$ cat src/rtl/apb_global_pkg.sv
// Shared APB types and defaults: requester FSM states, captured command
// attributes and the slave-index width helper.
package apb_global_pkg;

  localparam int APB_DEF_NO_OF_SLAVES  = 4;
  localparam int APB_DEF_ADDRESS_WIDTH = 32;
  localparam int APB_DEF_DATA_WIDTH    = 32;

  typedef enum logic [1:0] {
    IDLE   = 2'd0,
    SETUP  = 2'd1,
    ACCESS = 2'd2,
    RESP   = 2'd3
  } apb_req_state_e;

  // Width-independent part of a captured command; address, data and strobes
  // are sized by the instantiating module.
  typedef struct packed {
    logic       write;
    logic [2:0] prot;
  } apb_cmd_attr_t;

  // Bits needed to index n slaves (at least one).
  function automatic int apb_idx_width(input int n);
    return (n > 1) ? $clog2(n) : 1;
  endfunction

endpackage

$ cat src/rtl/apb_slave_decoder.sv
// Address-to-slave decoder: each slave owns a 2^SLAVE_ADDR_BITS byte window
// starting at address 0. Purely combinational.
module apb_slave_decoder
  import apb_global_pkg::*;
#(
  parameter int NO_OF_SLAVES    = APB_DEF_NO_OF_SLAVES,
  parameter int ADDRESS_WIDTH   = APB_DEF_ADDRESS_WIDTH,
  parameter int SLAVE_ADDR_BITS = 12
) (
  input  logic [ADDRESS_WIDTH-1:0]                       addr_i,
  output logic [NO_OF_SLAVES-1:0]                        sel_o,
  output logic [apb_idx_width(NO_OF_SLAVES)-1:0]         idx_o,
  output logic                                           hit_o
);

  localparam int IDX_W = apb_idx_width(NO_OF_SLAVES);

  logic [ADDRESS_WIDTH-1:0] win;

  assign win   = addr_i >> SLAVE_ADDR_BITS;
  assign hit_o = (win < ADDRESS_WIDTH'(NO_OF_SLAVES));
  assign idx_o = win[IDX_W-1:0];

  // One-hot select; all zero when the address falls outside every window.
  always_comb begin
    sel_o = '0;
    for (int i = 0; i < NO_OF_SLAVES; i++) begin
      if (hit_o && (win == ADDRESS_WIDTH'(i))) sel_o[i] = 1'b1;
    end
  end

endmodule

$ cat src/rtl/apb_multi_slave_requester.sv
// APB4 requester for NO_OF_SLAVES completers. Turns a valid/ready command
// stream into SETUP/ACCESS transfers and returns a valid/ready completion.
// Optional feature: define APB_REQUESTER_TIMEOUT_EN to abort ACCESS phases
// that last TIMEOUT_CYCLES cycles without pready.
module apb_multi_slave_requester
  import apb_global_pkg::*;
#(
  parameter int NO_OF_SLAVES    = APB_DEF_NO_OF_SLAVES,
  parameter int ADDRESS_WIDTH   = APB_DEF_ADDRESS_WIDTH,
  parameter int DATA_WIDTH      = APB_DEF_DATA_WIDTH,
  parameter int SLAVE_ADDR_BITS = 12
`ifdef APB_REQUESTER_TIMEOUT_EN
  ,
  parameter int TIMEOUT_CYCLES  = 16
`endif
) (
  input  logic                               pclk,
  input  logic                               preset,
  input  logic                               req_valid,
  output logic                               req_ready,
  input  logic [ADDRESS_WIDTH-1:0]           req_addr,
  input  logic                               req_write,
  input  logic [DATA_WIDTH-1:0]              req_wdata,
  input  logic [DATA_WIDTH/8-1:0]            req_strb,
  input  logic [2:0]                         req_prot,
  output logic                               rsp_valid,
  input  logic                               rsp_ready,
  output logic [DATA_WIDTH-1:0]              rsp_rdata,
  output logic                               rsp_slverr,
  output logic                               rsp_timeout,
  output logic [NO_OF_SLAVES-1:0]            pselx,
  output logic                               penable,
  output logic                               pwrite,
  output logic [ADDRESS_WIDTH-1:0]           paddr,
  output logic [DATA_WIDTH-1:0]              pwdata,
  output logic [DATA_WIDTH/8-1:0]            pstrb,
  output logic [2:0]                         pprot,
  input  logic [NO_OF_SLAVES-1:0]            pready,
  input  logic [NO_OF_SLAVES-1:0]            pslverr,
  input  logic [NO_OF_SLAVES*DATA_WIDTH-1:0] prdata
);

  localparam int IDX_W  = apb_idx_width(NO_OF_SLAVES);
  localparam int STRB_W = DATA_WIDTH / 8;

  apb_req_state_e           state_q, state_d;
  apb_cmd_attr_t            attr_q, attr_d;
  logic [ADDRESS_WIDTH-1:0] addr_q, addr_d;
  logic [DATA_WIDTH-1:0]    wdata_q, wdata_d;
  logic [STRB_W-1:0]        strb_q, strb_d;
  logic [IDX_W-1:0]         idx_q, idx_d;
  logic [NO_OF_SLAVES-1:0]  sel_q, sel_d;
  logic [DATA_WIDTH-1:0]    rsp_rdata_q, rsp_rdata_d;
  logic                     rsp_slverr_q, rsp_slverr_d;

  logic [NO_OF_SLAVES-1:0]  dec_sel;
  logic [IDX_W-1:0]         dec_idx;
  logic                     dec_hit;

  logic                     tgt_ready, tgt_err;
  logic [DATA_WIDTH-1:0]    tgt_rdata;

`ifdef APB_REQUESTER_TIMEOUT_EN
  localparam int CNT_W = $clog2(TIMEOUT_CYCLES + 1);
  logic [CNT_W-1:0]         cnt_q, cnt_d;
  logic                     rsp_timeout_q, rsp_timeout_d;
`endif

  apb_slave_decoder #(
    .NO_OF_SLAVES   (NO_OF_SLAVES),
    .ADDRESS_WIDTH  (ADDRESS_WIDTH),
    .SLAVE_ADDR_BITS(SLAVE_ADDR_BITS)
  ) u_decoder (
    .addr_i(req_addr),
    .sel_o (dec_sel),
    .idx_o (dec_idx),
    .hit_o (dec_hit)
  );

  // Only the addressed slave's response is ever looked at.
  assign tgt_ready = pready[idx_q];
  assign tgt_err   = pslverr[idx_q];
  assign tgt_rdata = prdata[int'(idx_q) * DATA_WIDTH +: DATA_WIDTH];

  // Next-state and next-datapath logic for the SETUP/ACCESS/RESP sequence.
  always_comb begin
    // NOTE: every target gets its hold value first, so no path leaves a
    // variable unassigned and no latch is inferred.
    state_d      = state_q;
    attr_d       = attr_q;
    addr_d       = addr_q;
    wdata_d      = wdata_q;
    strb_d       = strb_q;
    idx_d        = idx_q;
    sel_d        = sel_q;
    rsp_rdata_d  = rsp_rdata_q;
    rsp_slverr_d = rsp_slverr_q;
`ifdef APB_REQUESTER_TIMEOUT_EN
    cnt_d         = cnt_q;
    rsp_timeout_d = rsp_timeout_q;
`endif
    unique case (state_q)
      IDLE: begin
        if (req_valid) begin
`ifdef APB_REQUESTER_TIMEOUT_EN
          rsp_timeout_d = 1'b0;
`endif
          if (dec_hit) begin
            // Bus fields are only updated for real transfers so that a
            // decode error leaves the pins untouched.
            attr_d  = '{write: req_write, prot: req_prot};
            addr_d  = req_addr;
            wdata_d = req_wdata;
            strb_d  = req_write ? req_strb : '0;
            idx_d   = dec_idx;
            sel_d   = dec_sel;
            state_d = SETUP;
          end else begin
            rsp_rdata_d  = '0;
            rsp_slverr_d = 1'b1;
            state_d      = RESP;
          end
        end
      end
      SETUP: begin
`ifdef APB_REQUESTER_TIMEOUT_EN
        cnt_d = '0;
`endif
        state_d = ACCESS;
      end
      ACCESS: begin
        if (tgt_ready) begin
          rsp_slverr_d = tgt_err;
          rsp_rdata_d  = attr_q.write ? '0 : tgt_rdata;
          state_d      = RESP;
        end
`ifdef APB_REQUESTER_TIMEOUT_EN
        // This cycle's increment would reach the limit: abort now.
        else if (cnt_q == CNT_W'(TIMEOUT_CYCLES - 1)) begin
          rsp_slverr_d  = 1'b1;
          rsp_timeout_d = 1'b1;
          rsp_rdata_d   = '0;
          state_d       = RESP;
        end else begin
          cnt_d = cnt_q + 1'b1;
        end
`endif
      end
      RESP: begin
        if (rsp_ready) state_d = IDLE;
      end
      default: state_d = IDLE;
    endcase
  end

  // State and datapath registers, cleared asynchronously by preset.
  always_ff @(posedge pclk or posedge preset) begin
    if (preset) begin
      state_q      <= IDLE;
      attr_q       <= '0;
      addr_q       <= '0;
      wdata_q      <= '0;
      strb_q       <= '0;
      idx_q        <= '0;
      sel_q        <= '0;
      rsp_rdata_q  <= '0;
      rsp_slverr_q <= 1'b0;
`ifdef APB_REQUESTER_TIMEOUT_EN
      cnt_q         <= '0;
      rsp_timeout_q <= 1'b0;
`endif
    end else begin
      // NOTE: non-blocking assignments keep every register sampling the
      // pre-edge values regardless of statement order.
      state_q      <= state_d;
      attr_q       <= attr_d;
      addr_q       <= addr_d;
      wdata_q      <= wdata_d;
      strb_q       <= strb_d;
      idx_q        <= idx_d;
      sel_q        <= sel_d;
      rsp_rdata_q  <= rsp_rdata_d;
      rsp_slverr_q <= rsp_slverr_d;
`ifdef APB_REQUESTER_TIMEOUT_EN
      cnt_q         <= cnt_d;
      rsp_timeout_q <= rsp_timeout_d;
`endif
    end
  end

  // req_ready is gated by preset so it reads 0 for the whole reset window.
  assign req_ready  = (state_q == IDLE) && !preset;
  assign rsp_valid  = (state_q == RESP);
  assign rsp_rdata  = rsp_rdata_q;
  assign rsp_slverr = rsp_slverr_q;
`ifdef APB_REQUESTER_TIMEOUT_EN
  assign rsp_timeout = rsp_timeout_q;
`else
  assign rsp_timeout = 1'b0;
`endif

  assign pselx   = ((state_q == SETUP) || (state_q == ACCESS)) ? sel_q : '0;
  assign penable = (state_q == ACCESS);
  assign pwrite  = attr_q.write;
  assign pprot   = attr_q.prot;
  assign paddr   = addr_q;
  assign pwdata  = wdata_q;
  assign pstrb   = strb_q;

endmodule

$ cat config.mk
export PLATFORM = ihp-sg13g2
export DESIGN_NAME = apb_multi_slave_requester
export DESIGN_NICKNAME = d
export VERILOG_FILES = /design/src/rtl/apb_global_pkg.sv /design/src/rtl/apb_slave_decoder.sv /design/src/rtl/apb_multi_slave_requester.sv
export SDC_FILE = /design/constraint.sdc
export NUM_CORES = 1
export LEC_CHECK = 0
export BUFFER_PORTS_ARGS = -buffer_cell sg13g2_buf_2
export CAP_MARGIN = 0
export CORE_UTILIZATION = 35
export DETAILED_ROUTE_END_ITERATION = 7
export HOLD_SLACK_MARGIN = 0.06
export SYNTH_ARGS = -nofsm -noshare
export SYNTH_HDL_FRONTEND = slang
export SYNTH_SLANG_ARGS = --single-unit
$ cat constraint.sdc
create_clock -name pclk -period 3.9 [get_ports pclk]
set_input_delay 0.585 -clock pclk [delete_from_list [all_inputs] [get_ports pclk]]
set_output_delay 0.585 -clock pclk [all_outputs]
set_load 0.005 [all_outputs]
== Word level (Yosys, flattened, before mapping) ==
Cells that the tools add are included.
Storage, ports and cells
  bits in registers: 113
  latch bits: 0
  bits in writable memories: 0
  memory bits (read-only): 0
  input port bits: 212
  output and inout port bits: 113
  word-level logic and storage cells: 60
  memories: 0
Cells by class
  add/sub/neg operators: 0
  multiply operators: 0
  div/mod/pow operators: 0
  order comparisons: 2
  equality and inequality tests: 10
  shift operators: 1
  multiplexer cells: 24
  bitwise operators: 0
  reductions and logical operators: 13
Operators by type and width (count)
  32-bit 2-to-1 mux: 4
  128-bit by 8-bit variable part select with 32-bit output: 1
  32-bit one-hot mux with 2 select lines: 1
  20-bit by 2-bit == test with 1-bit output (second input constant): 2
  32-bit zero test: 1
  20-bit by 1-bit == test with 1-bit output (second input constant): 1
  20-bit by 3-bit less-than comparator with 1-bit output (second input constant): 1
  1-bit 2-to-1 mux: 9
  2-bit 2-to-1 mux: 4
  4-bit 2-to-1 mux: 2
  2-bit one-hot mux with 4 select lines: 1
  3-bit AND reduction: 2
  1-bit logical AND: 5
  1-bit binary-select mux with 2-bit select: 2
  2-bit == test (second input constant): 2
  2-bit by 1-bit inequality test with 1-bit output (second input constant): 2
  2-bit inequality test (second input constant): 2
  4-bit AND reduction: 1
  2-bit by 3-bit less-than comparator with 1-bit output (second input constant): 1
  2-bit by 1-bit == test with 1-bit output (second input constant): 1
  2-bit zero test: 1
  1-bit one-hot mux with 2 select lines: 1
  2-bit nonzero test: 1
  1-bit zero test: 1
  1-bit logical OR: 1

== Logic depth before layout (Yosys ltp) ==
Gate-level depths: netlist (run 1).
  word-level depth: 4
  gate-level depth with buffers: 8
  mapped depth without buffers: 4

== Modules after synthesis ==
A second synthesis (run 1) with hierarchy kept.
Second synthesis, totals
  cell total of the unflattened synthesis: 364
  area, all modules: 9988.2 um^2
Modules (own cells, without submodules)
  apb_multi_slave_requester: instances 1, cells each 348, area each 9823.1 um^2, sequential area each 5535.7 um^2
  apb_slave_decoder: instances 1, cells each 16, area each 165.1 um^2, sequential area each 0.0 um^2

== Least setup slack after synthesis (run 1) ==
OpenSTA, ideal clock, no wires.
  kind: input to register
  from: in req_addr[19]
  to: reg sel_q[2]
  library setup time: 0.122 ns
  arrival: 1.450 ns
  data required time: 3.778 ns
  setup slack: 2.328 ns
  cell stages on the path: 8
  buffers on the path: 4
  path through: nor4_2 > nand4_1 > buf_4 > nor3_2 > buf_8 > buf_16 > buf_16 > mux2_1
On the way
  longest elaborated chain between the ends: 3
  elaborated cells on any way between the ends: 5
  those cells by class: 1 x order compare; 1 x eq/ne; 1 x mux; 2 x reduce/logical
Ends and longest elaborated chain
  start: declaration: line apb_multi_slave_requester.sv:21  | input logic [ADDRESS_WIDTH-1:0] req_addr,
  20-bit by 3-bit less-than comparator with 1-bit output or 20-bit by 2-bit == test with 1-bit output (tied branches): line apb_slave_decoder.sv:21, apb_slave_decoder.sv:28
  1-bit logical AND: line apb_slave_decoder.sv:28  | if (hit_o && (win == ADDRESS_WIDTH'(i))) sel_o[i] = 1'b1;
  1-bit 2-to-1 mux: line apb_slave_decoder.sv:28
  end signal: assignment: line apb_multi_slave_requester.sv:181  | sel_q <= sel_d;
  end: declaration: line apb_multi_slave_requester.sv:52  | logic [NO_OF_SLAVES-1:0] sel_q, sel_d;
Parallel ways exist; a longest one is shown, timed or not.
A chain may end at the register's enable or synchronous reset.

== Worst setup path after layout (run 1) ==
  from: in req_addr[19]
  to: reg wdata_q[6], in the netlist pwdata[6]
On the way
  longest elaborated chain between the ends: 2
Ends and longest elaborated chain
  20-bit by 3-bit less-than comparator with 1-bit output: line apb_slave_decoder.sv:21  | assign hit_o = (win < ADDRESS_WIDTH'(NO_OF_SLAVES));
  3-bit AND reduction (no source line)
  end signal: assignment: line apb_multi_slave_requester.sv:178  | wdata_q <= wdata_d;
  end: declaration: line apb_multi_slave_requester.sv:49  | logic [DATA_WIDTH-1:0] wdata_q, wdata_d;
Every way passes these cells.

==> flow_summary.yaml, run 1 <==
sta:
  fin_crit_ps: 2240
  drv_fanout: 1
  finalMaxSlewViolations: 0
  rsz0062_at_grt: "no"
  tns_ps: 0
  finalCritPeriodShare: 0.573
  clock_skew_ps: 3.14
  setup_viol: 0
  fmax_mhz: 447
  slew_headroom: 0.850
  worst_slew_pin_slew_ps: 376
  finalHoldViolCount: 0
  fin_hold_ws_ps: 272
hold_path:
  hold_end: "paddr[28]"
  hold_path_startpoint: "paddr[28]"
  hold_path.class: "register to register"
  hold_path_depth: 1
floorplan:
  placementRows: 43
  die_w_um: 202
  start_util: 0.361
  fp.coreArea_um2: 27100
  pin_count: 325
  num_tap_cells: 0
  dieArea_um2: 40900
  die_y_um: 202
global_routing:
  grt_pass1_vias: 4626
  grt.total_usage: 0.0801
  grt_pass1_wl_um: 36600
  grt_overflow_total: 0
  antenna_found_initial: 0
  grt_max_degree: 17
yosys:
  synth_top_cell_by_area: "dfrbpq_1"
  synth_area_um2: 9780
  yosysUniqueCellTypes: 28
  yosysSeqAreaShare: 0.556
  synth_area_leaders: "dfrbpq_1 (56%), mux2_1 (17%), mux4_1 (13%)"
  synth_cells: 354
  synth.most_common_cell: "dfrbpq_1"
  yosys-top-cells-count: "dfrbpq_1 (111), mux2_1 (91), and2_1 (41), mux4_1 (34), nor2b_1 (19)"
  syn_nets: 566
  synth_top_area_share: 0.556
  avgSynthCellArea_um2: 27.6
  ys_seq_elements: 111
  yosysWarningCount: 1
  synthFlopType: "dfrbpq_1"
clock_network:
  path_clk_slew_ps: 30
  cts_buffers: 17
  root_buffer: "buf_8"
  cts_resized: 0
  clock_path_buffers: 2
  cts_setup_buffers: 0
  cts_tree: "built"
  clkSinkCount: 111
  cts_max_level: 4
  hold_buffers: 0
  clock_latency_ps: 290
routing:
  vias: 3940
  wl_per_cell_um: 34.8
  drt_iter0_markers: 145
  routed_wl_um: 24900
  first_pass_iters: 4
  drc: 0
  vias_per_cell: 5.50
  ant_nets: 0
worst_setup_path:
  required_ps: 4080
  r2r_cells: 7
  cp.arrival_ps: 2410
  reg2reg_slack_ps: 2130
  endpoint_kind: "register"
  cp_slowest_stage_delay_ps: 350
  r2r_end: "pwdata[6]"
  path_cells: "buf_2, nor4_2, nand4_1, nor3_2, buf_1, buf_1, buf_1, mux2_1"
  critPathMostFrequentCell: "buf_1"
  critical_path_class: "input port to register"
  r2r_start: "state_q[0]"
  cp_max_fo: 8
  start_kind: "input port"
  cpMaxStageDelayCell: "nand4_1"
cells_and_area:
  finalNonFillerCells: 716
  nFillCells: 1507
  antenna_cells: 0
  drive_gt1_frac: 0.483
  multi_input_area_um2: 3810
  syn_to_final_growth_pct: 36.1
  layout.nets: 929
  fin_area_um2: 13300
  seqCellArea_um2: 5440
placed_design:
  dpl.hpwl_um: 21400
  place_area_um2: 12500
  placedCellCount: 698
  place_congestion: 0.663
  port_buffers: 323
power:
  p_leak_nw: 964
  powerDensity_nw_per_um2: 245
  irDropWorstVdd_uv: 3090
  total_power_mw: 3.26
job:
  max-cap-violations: 0
run_status:
  status: "finished with violations"
  violations: "max-fanout violations"
==> cell families after synthesis <==
kind of cell,Yosys count,share of synthesized area
mux,125,0.301
other cells,1,0.000742
compound gates,4,0.00445
flops,111,0.556
simple gates,82,0.0820
buf+inv,30,0.0536
xor+xnor,1,0.00148
==> sequential cells by signal, indices dropped and copies added (netlist names) <==
name,count
state_q,2
pwdata,32
sel_q,4
rsp_rdata,32
pwrite,1
rsp_slverr,1
paddr,32
pstrb,4
pprot,3
==> layout by cell type (no fill, tap or decap), types with 2 or more instances in the layout <==
cell	netlist	routed
buf_16	4	16
dfrbpq_1	111	111
mux2_1	91	91
nor2b_1	19	19
inv_1	3	4
and2_1	41	41
a22oi_1	2	2
buf_1	8	48
nand2_1	2	2
nand2b_1	2	2
nor4_2	3	3
mux4_1	34	34
nor4_1	4	4
nor2_1	4	4
buf_2	4	323
==> worst max-delay path by stage <==
stage                 endpoint         start
floorplan             paddr[0]        preset
global placement    pwdata[12]  req_addr[19]
detailed placement   pwdata[6]  req_addr[19]
CTS                  pwdata[6]  req_addr[19]
global route        pwdata[12]  req_addr[19]
finish               pwdata[6]  req_addr[19]
==> stage by stage <==
stage                      util  setup slack (ps)
after global placement    0.463              1490
after floorplan               -              1200
after detailed placement  0.463              1370
final                     0.491              1660
after global routing      0.491              1510
after CTS                 0.491              1700
==> worst max-delay path, delay by kind of cell <==
kind	cells	cell delay, ps
simple gates	3	850
buf+inv	4	760
mux	1	210
==> layer usage <==
layer | vias up | wire length [µm] | GRT usage
Metal4 | 0 | 149 | 0
Metal5 | - | 0 | 0
Metal3 | 23 | 12800 | 0.147
Metal1 | 2129 | - | -
Metal2 | 1788 | 11900 | 0.176
==> report_power, final <==
| part | internal [mW] | switching [mW] |
|---|---|---|
| clock network | 0.614 | 0.312 |
| logic | 0.327 | 0.223 |
| registers | 1.73 | 0.0500 |
| total | 2.68 | 0.586 |
==> layout make-up <==
class	count	area share
Clock buffer	17	0.0563
Clock inverter	1	0.000409
Inverter	3	0.00123
Multi-Input combinational cell	212	0.286
Sequential cell	111	0.409
Tie cell	1	0.000546
Timing Repair Buffer	371	0.246
No activity file was read; power rests on OpenSTA's default activity.
==> inputs of run 2 (changes only) <==
--- a/config.mk
+++ b/config.mk
@@ -5,6 +5,7 @@
 export SDC_FILE = /design/constraint.sdc
 export NUM_CORES = 1
 export LEC_CHECK = 0
+export ABC_AREA = 1
 export BUFFER_PORTS_ARGS = -buffer_cell sg13g2_buf_2
 export CAP_MARGIN = 0
 export CORE_UTILIZATION = 35
==> constraint.sdc (replaced) <==
create_clock -name pclk -period 2.3 [get_ports pclk]
set_input_delay 0.345 -clock pclk [delete_from_list [all_inputs] [get_ports pclk]]
set_output_delay 0.345 -clock pclk [all_outputs]
set_load 0.005 [all_outputs]
==> flow_summary.yaml, run 2 <==
sta:
  finalCritPeriodShare: 0.724
  tns_ps: 0
  finalHoldViolCount: 0
  timing.final.ws_setup_ps: 634
  fin_crit_ps: 1670
  worst_slew_pin_slew_ps: 378
  finalMaxSlewViolations: 0
  drv_fanout: 1
  clock_skew_ps: 5.32
  slew_headroom: 0.849
  rsz0062_at_grt: "no"
  setup_viol: 0
  fmax_mhz: 600
worst_setup_path:
  start_kind: "register"
  cpMaxStageDelayCell: "dfrbpq_1"
  cp.arrival_ps: 1320
  required_ps: 1960
  critical_path_class: "register to primary output"
  endpoint_kind: "primary output"
  cp_max_fo: 8
  path_cells: "buf_1, buf_1, buf_1, buf_2"
  cp_num_buf_inv: 4
  crit_family: "buffers and inverters"
  cp_slowest_stage_delay_ps: 280
  critPathLaunch: "paddr[12]"
  critPathMostFrequentCell: "buf_1"
  r2r_start: "paddr[12]"
power:
  swShare: 0.191
  comb_power_share: 0.122
  p_int_mw: 3.79
  pwr-share-clk: 0.337
  p_leak_nw: 1090
  seq_power_share: 0.540
  p_sw_mw: 0.897
  irDropWorstVdd_uv: 10500
  powerDensity_nw_per_um2: 323
yosys:
  synth_top_cell_by_area: "dfrbpq_1"
  ys_seq_elements: 111
  synthFlopType: "dfrbpq_1"
  synth_cells: 750
  synth_area_leaders: "dfrbpq_1 (50%), nand2_1 (12%), a21oi_1 (8.1%)"
  yosysWarningCount: 1
  syn_nets: 962
  yosysUniqueCellTypes: 22
  avgSynthCellArea_um2: 14.6
  synth_top_area_share: 0.495
  yosys-top-cells-count: "nand2_1 (174), dfrbpq_1 (111), a21oi_1 (98), inv_1 (95), o21ai_1 (87)"
  synth.most_common_cell: "nand2_1"
  synth_area_um2: 11000
  yosysSeqAreaShare: 0.495
floorplan:
  num_tap_cells: 0
  dieArea_um2: 45000
  fp.coreArea_um2: 30700
  start_util: 0.357
  die_w_um: 212
  die_y_um: 212
  placementRows: 46
  pin_count: 325
clock_network:
  cts_resized: 0
  cts_tree: "built"
  clock_latency_ps: 300
  hold_buffers: 0
  cts_setup_buffers: 0
  clock_path_buffers: 2
  cts_max_level: 4
  root_buffer: "buf_8"
  cts_buffers: 17
  path_clk_slew_ps: 30
  clkSinkCount: 111
global_routing:
  grt_overflow_total: 0
  grt_pass1_vias: 6155
  grt_max_degree: 17
  grt.total_usage: 0.0848
  grt_pass1_wl_um: 42800
  antenna_found_initial: 0
routing:
  routed_wl_um: 29400
  drc: 0
  ant_nets: 0
  dr_wl_metal4_um: 636
  vias_per_cell: 5.24
  wl_metal3_um: 13300
  first_pass_iters: 4
  vias: 5920
  metal2Wirelength_um: 15500
  drt_iter0_markers: 284
  wl_per_cell_um: 26.0
job:
  max-cap-violations: 0
placed_design:
  port_buffers: 323
  dpl.hpwl_um: 24800
  place_congestion: 0.591
  dp_slack_ps: 506
hold_path:
  hold_path_startpoint: "req_wdata[20]"
  hold_path.class: "input port to register"
cells_and_area:
  layout.nets: 1343
  final_util: 0.472
  antenna_cells: 0
  layout_common_cells: "buf_2 (329), nand2_1 (174), dfrbpq_1 (111), a21oi_1 (98), inv_1 (95)"
  final_common_cell: "buf_2"
  drive_gt1_frac: 0.341
  syn_to_final_growth_pct: 32.1
run_status:
  violations: "max-fanout violations"
  status: "finished with violations"
-- run 2: final timing paths --
check,end,slack [ps],depth (start not counted)
max reg2reg,rsp_rdata[25],660,10
min reg2reg,paddr[17],270,1
max in group asynchronous,pwdata[19],1290,5
max,paddr[12],630,4
min,pwdata[20],200,3
min in group asynchronous,pwdata[31],470,3
-- run 2: power by group through the flow --
stage | Clock [mW] | Combinational, mW | Sequential [mW]
floorplan | 0 | 0.403 | 2.54
global placement | 0 | 0.585 | 2.55
detailed placement | 0 | 0.583 | 2.55
CTS | 1.62 | 0.585 | 2.53
global route | 1.68 | 0.650 | 2.53
finish | 1.58 | 0.574 | 2.53
-- run 2: metrics by stage --
stage	hold WS (ps)	area [µm²]	power (mW)	instances
after global routing	177	14500	4.86	1130
final	205	14500	4.69	1130
after floorplan	263	11000	2.94	750
after global placement	265	13700	3.14	1112
after detailed placement	266	13700	3.14	1112
after CTS	181	14500	4.73	1130
-- run 2: worst min-delay path, stage by stage --
cell,delay (ps)
buf_2,60
nand2_2,30
o21ai_1,30
-- run 2: cell type report --
type                       instances  area, µm²
sequential                       111       5440
fill                            1907      16200
inverter                          97        537
timing repair buffer             416       3620
multi-input combinational        487       4140
clock inverter                     1       5.44
clock buffer                      17        749
tie                                1       7.26
-- run 2: logic make-up after synthesis --
group           Yosys count  synth area share
xor+xnor                  1           0.00132
simple gates            301             0.223
buf+inv                 151             0.127
flops                   111             0.495
other cells               1          0.000661
compound gates          185             0.153
-- run 2: metal layers --
| metal | track usage | share of wire | vias to the layer above |
|---|---|---|---|
| Metal5 | 0 | 0 | - |
| Metal4 | 0 | 0.022 | 0 |
| Metal3 | 0.138 | 0.45 | 88 |
| Metal2 | 0.208 | 0.53 | 2614 |
| Metal1 | - | - | 3218 |
==> inputs of run 3 (changes only) <==
==> constraint.sdc (replaced) <==
create_clock -name pclk -period 1.4 [get_ports pclk]
set_input_delay 0.21 -clock pclk [delete_from_list [all_inputs] [get_ports pclk]]
set_output_delay 0.21 -clock pclk [all_outputs]
set_load 0.005 [all_outputs]
==> flow_summary.yaml, run 3 (synthesis results as in run 2) <==
floorplan:
  die_y_um: 212
  die_w_um: 212
  start_util: 0.357
  fp.coreArea_um2: 30700
  dieArea_um2: 45000
  num_tap_cells: 0
  pin_count: 325
  placementRows: 46
sta:
  drv_fanout: 1
  fmax_mhz: 772
  worst_slew_pin_slew_ps: 313
  timing.final.ws_setup_ps: 104
  finalCritPeriodShare: 0.926
  fin_hold_ws_ps: 76.6
  clock_skew_ps: 10.9
  finalHoldViolCount: 0
  finalMaxSlewViolations: 0
  rsz0062_at_grt: "yes"
  slew_headroom: 0.875
  fin_crit_ps: 1300
  setup_viol: 0
worst_setup_path:
  r2r_cells: 10
  cp_max_fo: 8
  r2r_start: "state_q[0]"
  critical_path_class: "register to register"
  endpoint_kind: "register"
  start_kind: "register"
  cpMaxStageDelayCell: "dfrbpq_1"
  cp.arrival_ps: 1470
  path_cells: "inv_2, nand2_1, inv_1, nand2_1, nor2b_2, nor3_2, buf_2, buf_1, nand3_1, nand2_1"
  r2r_end: "rsp_rdata[6]"
  crit_end: "rsp_rdata[6]"
  reg2reg_slack_ps: 100
  cp_slowest_stage_delay_ps: 270
  critPathLaunch: "state_q[0]"
  critPathMostFrequentCell: "nand2_1"
  required_ps: 1580
global_routing:
  grt.total_usage: 0.0862
  grt_pass1_wl_um: 43600
  grt_overflow_total: 0
  grt_pass1_vias: 6269
  antenna_found_initial: 0
  grt_max_degree: 17
routing:
  vias: 6168
  wl_per_cell_um: 25.4
  drt_iter0_markers: 264
  routed_wl_um: 30200
  drc: 0
  vias_per_cell: 5.18
  ant_nets: 0
  first_pass_iters: 4
hold_path:
  hold_path.class: "input port to register"
cells_and_area:
  antenna_cells: 0
  final_common_cell: "buf_2"
  nFillCells: 1821
  drive_gt1_frac: 0.350
  layout_common_cells: "buf_2 (345), nand2_1 (174), dfrbpq_1 (111), a21oi_1 (98), inv_1 (95)"
  layout.nets: 1403
  syn_to_final_growth_pct: 41.1
run_status:
  violations: "max-fanout violations"
  status: "finished with violations"
clock_network:
  path_clk_slew_ps: 30
  clkSinkCount: 111
  root_buffer: "buf_8"
  clock_path_buffers: 2
  cts_tree: "built"
  cts_max_level: 4
  clock_latency_ps: 300
  cts_buffers: 17
job:
  max-cap-violations: 0
power:
  total_power_mw: 7.88
  p_leak_nw: 1050
  powerDensity_nw_per_um2: 509
  irDropWorstVdd_uv: 15700
placed_design:
  dpl.hpwl_um: 24900
  dp_slack_ps: -170
  port_buffers: 323
  place_congestion: 0.582
==> run 3: cell types whose count changed in the layout (fill, tap and decap cells not counted) <==
cell	previous run	this run
buf_1	87	80
nor3_1	2	1
nor3_2	0	1
dlygate4sd3_1	0	36
buf_8	1	11
buf_4	0	5
buf_2	329	345
==> run 3: final cells by class <==
type | instances | area, µm² | area share
clock inverter | 1 | 5.44 | 0.000351
timing repair buffer | 476 | 4610 | 0.297
clock buffer | 17 | 749 | 0.0484
inverter | 97 | 537 | 0.0347
tie | 1 | 7.26 | 0.000468
multi-input combinational | 487 | 4150 | 0.268
sequential | 111 | 5440 | 0.351
==> run 3: per-layer routing <==
metal   track usage  wire, µm  up-vias
Metal1            -         -     3346
Metal2        0.211     15900     2710
Metal3        0.141     13500      112
Metal5            0         0        -
Metal4            0       712        0
==> run 3: worst max-delay path: cells and delay by family, from the launching register on <==
family                 cells  cell delay [ps]
and+or+nand+nor            6              440
buffers and inverters      4              460
DFF                        1              270
==> run 3: what timing repair did <==
action / in CTS / in global routing
hold endpoints to repair: 27 / 9
hold buffers: 27 / 9
pin swaps: 1 / 0
gates resized for setup: 1 / 5
endpoints found under the setup margin: 15 / 33
setup buffers: 1 / 1
==> run 3: report_power, final <==
part / switching (mW) / total [mW] / internal [mW]
Clock: 0.883 / 2.60 / 1.71
Combinational: 0.585 / 1.12 / 0.533
Sequential: 0.0406 / 4.17 / 4.13
==> run 3: metrics by stage <==
step           utilization  cells  setup TNS, ps  area, µm²
4_1_cts              0.499   1180              0      15300
2_1_floorplan            -    750              0      11000
6_report             0.504   1190              0      15500
5_1_grt              0.504   1190           -497      15500
3_5_place_dp         0.459   1134          -1020      14100
3_3_place_gp         0.459   1133          -8.54      14100
==> run 3: worst min-delay path by stage <==
| stage | from | endpoint | slack (ps) | cells past startpoint |
|---|---|---|---|---|
| 3_5_place_dp | paddr[31] | paddr[31] | 270 | 1 |
| 2_1_floorplan | paddr[14] | paddr[14] | 260 | 1 |
| 6_report | req_prot[0] | pprot[0] | 80 | 3 |
| 3_3_place_gp | paddr[18] | paddr[18] | 260 | 1 |
| 4_1_cts | req_prot[0] | pprot[0] | 60 | 3 |
| 5_1_grt | req_prot[0] | pprot[0] | 60 | 3 |
